## config.mk

```make
export PLATFORM = ihp-sg13g2
export DESIGN_NAME = fetch_decode4b
export DESIGN_NICKNAME = d
export VERILOG_FILES = /design/src/rtl/fd4_pkg.sv /design/src/rtl/fd4_decode.sv /design/src/rtl/fetch_decode4b.sv
export SDC_FILE = /design/constraint.sdc
export NUM_CORES = 1
export LEC_CHECK = 0
export BUFFER_PORTS_ARGS = -buffer_cell sg13g2_buf_1
export CELL_PAD_IN_SITES_DETAIL_PLACEMENT = 0
export CELL_PAD_IN_SITES_GLOBAL_PLACEMENT = 2
export CORE_MARGIN = 20
export CORE_UTILIZATION = 38
export CTS_CLUSTER_DIAMETER = 100
export DETAILED_ROUTE_END_ITERATION = 16
export GPL_ROUTABILITY_DRIVEN = 0
export MAX_ROUTING_LAYER = Metal4
export PLACE_DENSITY = 0.95
export SYNTH_ARGS = -nofsm -noshare
export SYNTH_HDL_FRONTEND = slang
export SYNTH_SLANG_ARGS = --single-unit
export TNS_END_PERCENT = 100
```

## constraint.sdc

```tcl
create_clock -name clk -period 2.8 [get_ports clk]
set_input_delay 0.56 -clock clk [delete_from_list [all_inputs] [get_ports clk]]
set_output_delay 0.56 -clock clk [all_outputs]
set_load 0.05 [all_outputs]
```

## src/rtl/fd4_pkg.sv

```systemverilog
`default_nettype none
// ============================================================================
//  Module   : fd4_pkg
//  Purpose  : Shared types and constants for the fetch_decode4b control stage:
//             FSM state encoding, opcode map, ALU select codes, the bundle of
//             datapath control outputs and the instruction-length helper.
//  Options  : CALL_STACK_EN - makes opcode D (CALL) a 2-byte instruction.
//  Revision : 1.0 - initial release
// ============================================================================
package fd4_pkg;

    // FSM states
    typedef enum logic [2:0] {
        FETCH  = 3'd0,
        DECODE = 3'd1,
        FETCH2 = 3'd2,
        TARGET = 3'd3,
        EXEC   = 3'd4,
        HALT   = 3'd5
    } state_t;

    // Opcode map (instruction bits [7:4])
    localparam logic [3:0] OP_NOP   = 4'h0;
    localparam logic [3:0] OP_LDI   = 4'h1;
    localparam logic [3:0] OP_ADDI  = 4'h2;
    localparam logic [3:0] OP_SUBI  = 4'h3;
    localparam logic [3:0] OP_NANDI = 4'h4;
    localparam logic [3:0] OP_OUT   = 4'h5;
    localparam logic [3:0] OP_CMPI  = 4'h6;
    localparam logic [3:0] OP_JMP   = 4'h7;
    localparam logic [3:0] OP_JC    = 4'h8;
    localparam logic [3:0] OP_JNC   = 4'h9;
    localparam logic [3:0] OP_JZ    = 4'hA;
    localparam logic [3:0] OP_JNZ   = 4'hB;
    localparam logic [3:0] OP_NOPC  = 4'hC;
    localparam logic [3:0] OP_CALL  = 4'hD;
    localparam logic [3:0] OP_RET   = 4'hE;
    localparam logic [3:0] OP_HLT   = 4'hF;

    // ALU function select codes
    localparam logic [2:0] ALU_PASSA = 3'b000;
    localparam logic [2:0] ALU_SUB   = 3'b001;
    localparam logic [2:0] ALU_PASSB = 3'b010;
    localparam logic [2:0] ALU_ADD   = 3'b011;
    localparam logic [2:0] ALU_NAND  = 3'b100;

    // Datapath control bundle
    typedef struct packed {
        logic [3:0] d0;
        logic       ea;
        logic       eb;
        logic       ec;
        logic [2:0] slct;
    } ctrl_t;

    // True when the opcode carries a second (target) byte
    function automatic logic is_two_byte_op(input logic [3:0] op);
        logic two;
        two = (op >= OP_JMP) && (op <= OP_JNZ);
`ifdef CALL_STACK_EN
        if (op == OP_CALL) begin
            two = 1'b1;
        end
`endif
        return two;
    endfunction

endpackage
`default_nettype wire

```

## src/rtl/fd4_decode.sv

```systemverilog
`default_nettype none
// ============================================================================
//  Module   : fd4_decode
//  Purpose  : Purely combinational instruction decoder. Maps the current FSM
//             state, the instruction byte and the latched flags onto the
//             datapath controls and the sequencing hints used by the FSM.
//  Ports    : state_i       - current FSM state
//             instr_i       - instruction byte ([7:4] opcode, [3:0] operand)
//             flag_c_i/z_i  - latched carry / zero flags
//             ctrl_o        - d0/ea/eb/ec/slct, non-zero only in EXEC
//             jump_taken_o  - load PC with the jump target (EXEC only)
//             is_two_byte_o - instruction has a target byte (any state)
//             upd_flags_o   - capture ALU flags at end of EXEC
//             halt_o        - enter HALT at end of EXEC
//             call_o/ret_o  - CALL / RET in EXEC (CALL_STACK_EN only)
//  Options  : CALL_STACK_EN
//  Revision : 1.0 - initial release
// ============================================================================
module fd4_decode
    import fd4_pkg::*;
(
    input  state_t     state_i,
    input  logic [7:0] instr_i,
    input  logic       flag_c_i,
    input  logic       flag_z_i,
    output ctrl_t      ctrl_o,
    output logic       jump_taken_o,
    output logic       is_two_byte_o,
    output logic       upd_flags_o,
`ifdef CALL_STACK_EN
    output logic       call_o,
    output logic       ret_o,
`endif
    output logic       halt_o
);

    logic [3:0] w_op;
    logic [3:0] w_imm;

    assign w_op  = instr_i[7:4];
    assign w_imm = instr_i[3:0];

    always_comb begin
        ctrl_o        = '0;
        jump_taken_o  = 1'b0;
        upd_flags_o   = 1'b0;
        halt_o        = 1'b0;
`ifdef CALL_STACK_EN
        call_o        = 1'b0;
        ret_o         = 1'b0;
`endif
        // Length is needed in DECODE, before the instruction reaches EXEC
        is_two_byte_o = is_two_byte_op(w_op);

        if (state_i == EXEC) begin
            case (w_op)
                OP_LDI, OP_ADDI, OP_SUBI, OP_NANDI: begin
                    ctrl_o.d0   = w_imm;
                    ctrl_o.ea   = 1'b1;
                    ctrl_o.ec   = 1'b1;
                    upd_flags_o = 1'b1;
                    case (w_op)
                        OP_LDI:  ctrl_o.slct = ALU_PASSB;
                        OP_ADDI: ctrl_o.slct = ALU_ADD;
                        OP_SUBI: ctrl_o.slct = ALU_SUB;
                        default: ctrl_o.slct = ALU_NAND;
                    endcase
                end
                OP_OUT: begin
                    ctrl_o.eb   = 1'b1;
                    ctrl_o.slct = ALU_PASSA;
                end
                OP_CMPI: begin
                    // Subtract for flags only; accumulator is not loaded
                    ctrl_o.d0   = w_imm;
                    ctrl_o.ea   = 1'b1;
                    ctrl_o.slct = ALU_SUB;
                    upd_flags_o = 1'b1;
                end
                OP_JMP: jump_taken_o = 1'b1;
                OP_JC:  jump_taken_o = flag_c_i;
                OP_JNC: jump_taken_o = ~flag_c_i;
                OP_JZ:  jump_taken_o = flag_z_i;
                OP_JNZ: jump_taken_o = ~flag_z_i;
`ifdef CALL_STACK_EN
                OP_CALL: begin
                    jump_taken_o = 1'b1;
                    call_o       = 1'b1;
                end
                OP_RET: ret_o = 1'b1;
`endif
                OP_HLT: halt_o = 1'b1;
                default: ;
            endcase
        end
    end

endmodule
`default_nettype wire

```

## src/rtl/fetch_decode4b.sv

```systemverilog
`default_nettype none
// ============================================================================
//  Module   : fetch_decode4b
//  Purpose  : Fetch/decode control stage for the 4-bit accumulator datapath.
//             Reads instructions from a synchronous program ROM (data valid one
//             cycle after the address), sequences FETCH/DECODE/EXEC and, for
//             2-byte jumps, FETCH2/TARGET; drives the datapath controls for
//             exactly the EXEC cycle and keeps carry/zero flags.
//  Ports    : clk, reset (async, active-low), run (stall in FETCH when low)
//             prog_addr/prog_data   - ROM interface (prog_addr == pc)
//             alu_out/alu_carry     - ALU result/carry sampled at end of EXEC
//             d0, ea, eb, ec, slct  - datapath controls
//             pc, flag_c, flag_z, halted - status
//  Params   : ADDR_W (8..12) PC width, RESET_PC PC value after reset
//  Options  : CALL_STACK_EN - adds 2-byte CALL (D) and RET (E) with a
//             one-deep return register; otherwise D/E are 1-byte NOPs.
//  Revision : 1.0 - initial release
// ============================================================================
module fetch_decode4b
    import fd4_pkg::*;
#(
    parameter int unsigned        ADDR_W   = 12,
    parameter logic [ADDR_W-1:0]  RESET_PC = '0
) (
    input  logic              clk,
    input  logic              reset,
    input  logic              run,
    output logic [ADDR_W-1:0] prog_addr,
    input  logic [7:0]        prog_data,
    input  logic [3:0]        alu_out,
    input  logic              alu_carry,
    output logic [3:0]        d0,
    output logic              ea,
    output logic              eb,
    output logic              ec,
    output logic [2:0]        slct,
    output logic [ADDR_W-1:0] pc,
    output logic              flag_c,
    output logic              flag_z,
    output logic              halted
);

    localparam logic [ADDR_W-1:0] c_pc_one = ADDR_W'(1);

    state_t            state_q, state_d;
    logic [ADDR_W-1:0] pc_q, pc_d;
    logic [7:0]        ir_q, ir_d;
    logic [7:0]        lo_q, lo_d;
    logic              flag_c_q, flag_c_d;
    logic              flag_z_q, flag_z_d;
`ifdef CALL_STACK_EN
    logic [ADDR_W-1:0] ret_q, ret_d;
    logic              w_call;
    logic              w_ret;
`endif

    logic [7:0]        w_instr;
    logic [11:0]       w_target_full;
    logic [ADDR_W-1:0] w_target;
    ctrl_t             w_ctrl;
    logic              w_jump_taken;
    logic              w_two_byte;
    logic              w_upd_flags;
    logic              w_halt;

    // In DECODE the byte is still on the ROM bus; afterwards it lives in ir
    assign w_instr       = (state_q == DECODE) ? prog_data : ir_q;
    assign w_target_full = {ir_q[3:0], lo_q};
    assign w_target      = w_target_full[ADDR_W-1:0];

    fd4_decode u_decode (
        .state_i       (state_q),
        .instr_i       (w_instr),
        .flag_c_i      (flag_c_q),
        .flag_z_i      (flag_z_q),
        .ctrl_o        (w_ctrl),
        .jump_taken_o  (w_jump_taken),
        .is_two_byte_o (w_two_byte),
        .upd_flags_o   (w_upd_flags),
`ifdef CALL_STACK_EN
        .call_o        (w_call),
        .ret_o         (w_ret),
`endif
        .halt_o        (w_halt)
    );

    // Next-state logic
    always_comb begin
        state_d  = state_q;
        pc_d     = pc_q;
        ir_d     = ir_q;
        lo_d     = lo_q;
        flag_c_d = flag_c_q;
        flag_z_d = flag_z_q;
`ifdef CALL_STACK_EN
        ret_d    = ret_q;
`endif
        case (state_q)
            FETCH: begin
                if (run) begin
                    state_d = DECODE;
                end
            end
            DECODE: begin
                ir_d    = prog_data;
                pc_d    = pc_q + c_pc_one;
                state_d = w_two_byte ? FETCH2 : EXEC;
            end
            FETCH2: begin
                state_d = TARGET;
            end
            TARGET: begin
                lo_d    = prog_data;
                pc_d    = pc_q + c_pc_one;
                state_d = EXEC;
            end
            EXEC: begin
                if (w_jump_taken) begin
                    pc_d = w_target;
                end
`ifdef CALL_STACK_EN
                // pc already points past the target byte here
                if (w_call) begin
                    ret_d = pc_q;
                end
                if (w_ret) begin
                    pc_d = ret_q;
                end
`endif
                if (w_upd_flags) begin
                    flag_c_d = alu_carry;
                    flag_z_d = (alu_out == 4'd0);
                end
                state_d = w_halt ? HALT : FETCH;
            end
            HALT: begin
                state_d = HALT;
            end
            default: begin
                state_d = FETCH;
            end
        endcase
    end

    always_ff @(posedge clk or negedge reset) begin
        if (!reset) begin
            state_q  <= FETCH;
            pc_q     <= RESET_PC;
            ir_q     <= 8'h00;
            lo_q     <= 8'h00;
            flag_c_q <= 1'b0;
            flag_z_q <= 1'b0;
`ifdef CALL_STACK_EN
            ret_q    <= RESET_PC;
`endif
        end else begin
            state_q  <= state_d;
            pc_q     <= pc_d;
            ir_q     <= ir_d;
            lo_q     <= lo_d;
            flag_c_q <= flag_c_d;
            flag_z_q <= flag_z_d;
`ifdef CALL_STACK_EN
            ret_q    <= ret_d;
`endif
        end
    end

    // Controls decode straight from state, so reset (state=FETCH) kills ec at once
    assign d0        = w_ctrl.d0;
    assign ea        = w_ctrl.ea;
    assign eb        = w_ctrl.eb;
    assign ec        = w_ctrl.ec;
    assign slct      = w_ctrl.slct;
    assign prog_addr = pc_q;
    assign pc        = pc_q;
    assign flag_c    = flag_c_q;
    assign flag_z    = flag_z_q;
    assign halted    = (state_q == HALT);

endmodule
`default_nettype wire

```

Word-level counts from Yosys, hierarchy flattened
Index checks and enable logic that the tools add are counted.
Widths: inputs -> output; s select.
{ "word_totals": {"latch_bits": 0, "wordCells": 58, "ram_bits": 0, "input_bits": 16, "mem_bits_ro": 0, "out_inout_bits": 37, "memories": 0, "register_bits": 33} }
{ "classes": {"shift": 0, "reduce_logical": 9, "n_mux": 19, "div_mod_pow": 0, "multipliers": 0, "n_bitwise": 2, "add_sub_neg": 1, "magnitude_cmp": 2, "eq_ne": 19} }
{ "ops": {"columns": ["operator", "n"], "rows": [
  ["$pmux 12 s2", 1],
  ["$eq 4x4->1 const B", 5],
  ["$pmux 3 s6", 1],
  ["$eq 4x3->1 const B", 4],
  ["$add 12x1->12 const B", 1],
  ["$mux 12", 1],
  ["$mux 10", 1],
  ["$mux 3", 3],
  ["$pmux 3 s3", 1],
  ["$eq 4x2->1 const B", 2],
  ["$mux 8", 1],
  ["$mux 1", 7],
  ["$eq 3x2->1 const B", 2],
  ["$eq 3x3->1 const B", 2],
  ["$pmux 3 s2", 1],
  ["$mux 5", 1],
  ["$pmux 1 s5", 1],
  ["$reduce_or 5->1", 1],
  ["$eq 4x1->1 const B", 1],
  ["$ge 4x3->1 const B", 1],
  ["$le 4x4->1 const B", 1],
  ["$logic_not 4->1", 1],
  ["$reduce_and 2->1", 2],
  ["$reduce_or 4->1", 1],
  ["8 further kinds", 9]
]} }

Depth between registers and ports, before layout
{ "depth": {"ltp_word": 7, "ltp_mapped": 8, "ltp_nobuf": 5} }

By module
From an unflattened synthesis, not the netlist that was laid out.
{ "hier_totals": {"hier_cells": 193, "area_unflattened_um2": 3247.5} }
{ "by_module_without_submodules": {"columns": ["mod", "instances", "cells_each", "area_each_um2", "seq_area_each_um2"], "rows": [
  ["fetch_decode4b", 1, 155, 2895.6, 1616.6],
  ["fd4_decode", 1, 38, 352.0, 0.0]
]} }

Worst setup path before layout
No wires, ideal clock.
{ "synth_timing": {"path_kind": "input port to output port", "start": "in prog_data[6]", "end": "out slct[1]", "required_ns": 2.240, "slack_ns": 0.779, "cell_stages": 4, "arrival_ns": 1.461, "n_path_buf": 0, "cell_sequence": "inv_1 -> mux2_1 -> inv_1 -> nor4_1"} }
{ "synth_via": {"elab_chain_len": 5, "word_cells_on_any_way": 10, "classes_between": "eq/ne: 5; mux: 4; reduce/logical: 1"} }
{ "synth_rtl": {"columns": ["item", "line", "text"], "rows": [
  ["start: declaration", "fetch_decode4b.sv:29", "input logic [7:0] prog_data,"],
  ["$mux 8 *", null, null],
  ["$eq 4x2->1, or another cell as far along", "fd4_decode.sv:56, fd4_decode.sv:62", null],
  ["$pmux 3 s3 or $reduce_or 4->1 (tied branches)", "fd4_decode.sv:62, fd4_decode.sv:56", null],
  ["$pmux 3 s2 *", "fd4_decode.sv:56", "case (w_op)"],
  ["$mux 10 *", "fd4_decode.sv:55", "if (state_i == EXEC) begin"],
  ["end: declaration", "fetch_decode4b.sv:36", "output logic [2:0] slct,"]
]} }
Every way passes the cells marked *; elsewhere a longest branch is shown, timed or not.

Worst setup path after layout
{ "layout_timing": {"start": "reg state_q[1]", "end": "out d0[1]"} }
{ "layout_via": {"elab_chain_len": 6, "word_cells_on_any_way": 11, "classes_between": "eq/ne: 7; mux: 3; reduce/logical: 1"} }
{ "layout_rtl": {"columns": ["item", "line", "text"], "rows": [
  ["start: declaration", "fetch_decode4b.sv:45", "state_t state_q, state_d;"],
  ["start signal: assignment", "fetch_decode4b.sv:157", "state_q <= state_d;"],
  ["$eq 3x1->1", "fetch_decode4b.sv:67", "assign w_instr = (state_q == DECODE) ? prog_data : ir_q;"],
  ["$mux 8", null, null],
  ["$eq 4x3->1, or another cell as far along", "fd4_decode.sv:56", null],
  ["$reduce_or 5->1 (no line)", null, null],
  ["$mux 5", "fd4_decode.sv:56", null],
  ["$mux 10 *", "fd4_decode.sv:55", null],
  ["end: declaration", "fetch_decode4b.sv:32", "output logic [3:0] d0,"]
]} }
Marks and branches as above.

==> key figures <==
Critical path
  – Critical path type: flop to output port
  – Worst R2R Start: state_q[0]$_DFFE_PN0P_
  – Setup crit end kind: output port
  – CP startpoint: state_q[1]$_DFFE_PN0P_
  – Critical Path RT: 2.24 ns
  – Critical path's slowest cell: nor2_1
  – CP Max Fanout: 7
  – Crit path DAT: ~1.7 ns
  – Critical Path, Cell by Cell: nand2b_1 > nor2_1 > nand3_1 > a21o_1 > nor2b_1 > buf_1
  – Startpoint types: flop
  – Max incr delay on CP: 0.35 ns

STA
  – Setup_tns: 0 ns
  – Worst Tran Pin Value: 0.583 ns
  – RSZ-0062 raised after global routing: false
  – Max-slew violation count: 0
  – Relative slew slack: 76.7%
  – Tcrit/Tclk final: 80.0%
  – Clk_skew: about 0.0059 ns
  – Number of failing hold endpoints at the final stage: 0
  – Hold slack final: 0.313 ns
  – Max-fanout violation count: 0
  – Setup Viol. Count Final: 0
  – Final worst setup slack: 0.560 ns
  – Fin crit period: 2.24 ns
  – Max Clk Rate: 446 MHz

Global route
  – Largest net degree at the start of global routing: 9
  – GRT Total Usage: under 10%
  – Vias in the first global route: approximately 1800
  – Antenna violations before repair: 0
  – Grt total ovfl: 0
  – First-pass GRT wire length: 11.6 mm

Logic synthesis
  – Synthesis-stage register bit count: 33
  – Largest family of logic cells by synthesized area: simple AND/OR/NAND/NOR gates
  – Count leader, synth: dfrbpq_1
  – Synth area leader: dfrbpq_1
  – Yosys warnings: 1
  – Share of the synthesized area in the top cell type: 45.3%
  – Post-synthesis mux area share: 10.2%
  – Simple-gate share of the synthesized area: 25.9%
  – Synthesized area: 3570 um2
  – Xor and xnor area share after synthesis: between 3 and 4%
  – Ys flop type: dfrbpq_1
  – Post-Syn Nets: 234
  – Top cells by area, synth: dfrbpq_1, mux2_1, nor2_1
  – Syn_area_per_cell: approximately 16 um2
  – Syn Inst Count: between 200 and 250
  – Complex-gate fraction of the synthesized area: 7.12%
  – Post-synthesis sequential area ratio: 45.3%
  – Distinct cells, synth: 32
  – Post-synth top cells: dfrbpq_1, mux2_1, nor2_1

Placement
  – IO Port Bufs: 52
  – Placement Setup Slack: 0.783 ns
  – Placed insts: 264
  – Hpwl dp: roughly 6.0 mm
  – Area after DPL: between 3000 and 4000 um2

Drt
  – Drt first pass iters: 4
  – Ratio of routed vias to standard cells: between 6 and 7
  – DR WL Metal4: 135 um
  – DRC viols: 0
  – WL/cell: 26.7 um
  – Number of routed nets with antenna violations: 0
  – 1st-iter DRT viols: 112
  – Routed length on Metal2: 3.64 mm
  – DR vias: roughly 1700
  – Metal3 wire len: 3.70 mm
  – Post-Route WL: 7.47 mm

Clock tree
  – CTS Hold Bufs: 0
  – CTS sink cnt: 33
  – Root Driver: buf_4
  – Clock transition at path regs: 0.04 ns
  – Clk Latency, worst-skew pair: approximately 0.23 ns
  – CTS Buf Count: 9
  – Clk buf depth: 2
  – CTS resizes: 0
  – H-tree lvl count: 3
  – Post-CTS setup buffers: 0
  – CTS tree: built

Power
  – Max VDD drop: 0.00562 V
  – Power Density: between 500 and 600 nW/um2
  – Total leakage power: 0.307 uW

Floorplanning
  – Tap cells: 0
  – FP Rows: 24
  – Die width: 137 um
  – Core area: 8750 um2
  – Die area: 18700 um2
  – I/O pins: 53
  – Initial Util: about 41%
  – Die Ht: 137 um

Cells and area
  – # fillers: 551
  – Share of cells above drive strength 1: 4.29%
  – N_diodes: 0
  – Final #Nets: 291
  – Finished Layout Cells: 280
  – Design area: 4010 um2
  – Area growth syn-to-layout: 12.3%

Job
  – Max Cap Viol: 0

Worst hold path
  – Hold Path Class: flop to flop
  – HP Start: ir_q[2]$_DFF_PN0_

Run status
  – Status: finished, final reports clean
[cells by family after synthesis]
kind of cell              count (synthesis)
buffers and inverters                    35
muxes                                    20
and+or+nand+nor                          98
AOI/OAI and AO/OA                        24
xor gates and xnor gates                  8
DFF                                      33
[path summary, 6_finish.rpt]
kind / endpoint / slack, ns / cells past startpoint
setup / recovery: d0[1] / 0.56 / 6
hold / removal: pc[10]$_DFFE_PN0P_ / 0.31 / 2
setup reg to reg: pc[8]$_DFFE_PN0P_ / 1.02 / 6
hold reg to reg: pc[10]$_DFFE_PN0P_ / 0.31 / 2
max in group asynchronous: pc[0]$_DFFE_PN0P_ / 1.64 / 3
min in group asynchronous: flag_z$_DFFE_PN0P_ / 0.58 / 1
[layer usage]
layer / part of all wire [%] / track usage [%]
Metal2: 49 / 12.8
Metal3: 49 / 9.74
Metal4: 1.8 / 0
Metal5: 0 / -
[flip-flops by register name, summed over array words and instances, names as in the netlist]
register  flops
state_q       3
flag_z        1
lo_q          8
ir_q          8
pc           12
flag_c        1
[where the power goes]
group	switching (uW)	total [uW]	internal [uW]
registers	109	1030	919
clock network	116	242	125
logic	611	954	343
total	837	2220	1390
[placed cells by master, fill, tap and decap left out, drive strengths merged, types with 5 or more instances in the layout]
master / netlist / layout
a21oi: 5 / 5
and3: 5 / 5
buf: 22 / 77
dfrbpq: 33 / 33
inv: 13 / 20
mux2: 20 / 20
nand2: 11 / 11
nand2b: 5 / 5
nand3: 7 / 7
nand4: 9 / 9
nor2: 20 / 20
nor2b: 6 / 6
nor3: 10 / 10
nor4: 11 / 11
o21ai: 10 / 10
or2: 7 / 7
[worst max-delay path: cells and delay by family, from the launching register on]
family,cells,cell delay [ns]
flip-flops,1,0.19
buffers and inverters,1,0.22
AO/OA/AOI/OAI,1,0.24
AND/OR/NAND/NOR,4,0.80
[metrics by stage]
stage               total power [uW]  utilization, %
finish                          2220            45.8
global route                    2350            45.8
CTS                             2240            45.8
detailed placement              2000            43.8
global placement                1990            43.8
floorplan                       1800               -
[final cells by class]
| type | count | area (um2) | share of cell area [%] |
|---|---|---|---|
| multi-input combinational | 150 | 1660 | 41.3 |
| timing repair buffer | 68 | 494 | 12.3 |
| inverter | 13 | 70.8 | 1.77 |
| sequential | 33 | 1620 | 40.4 |
| clock buffer | 9 | 131 | 3.26 |
| clock inverter | 7 | 38.1 | 0.951 |
No activity file was read; power rests on OpenSTA's default activity.
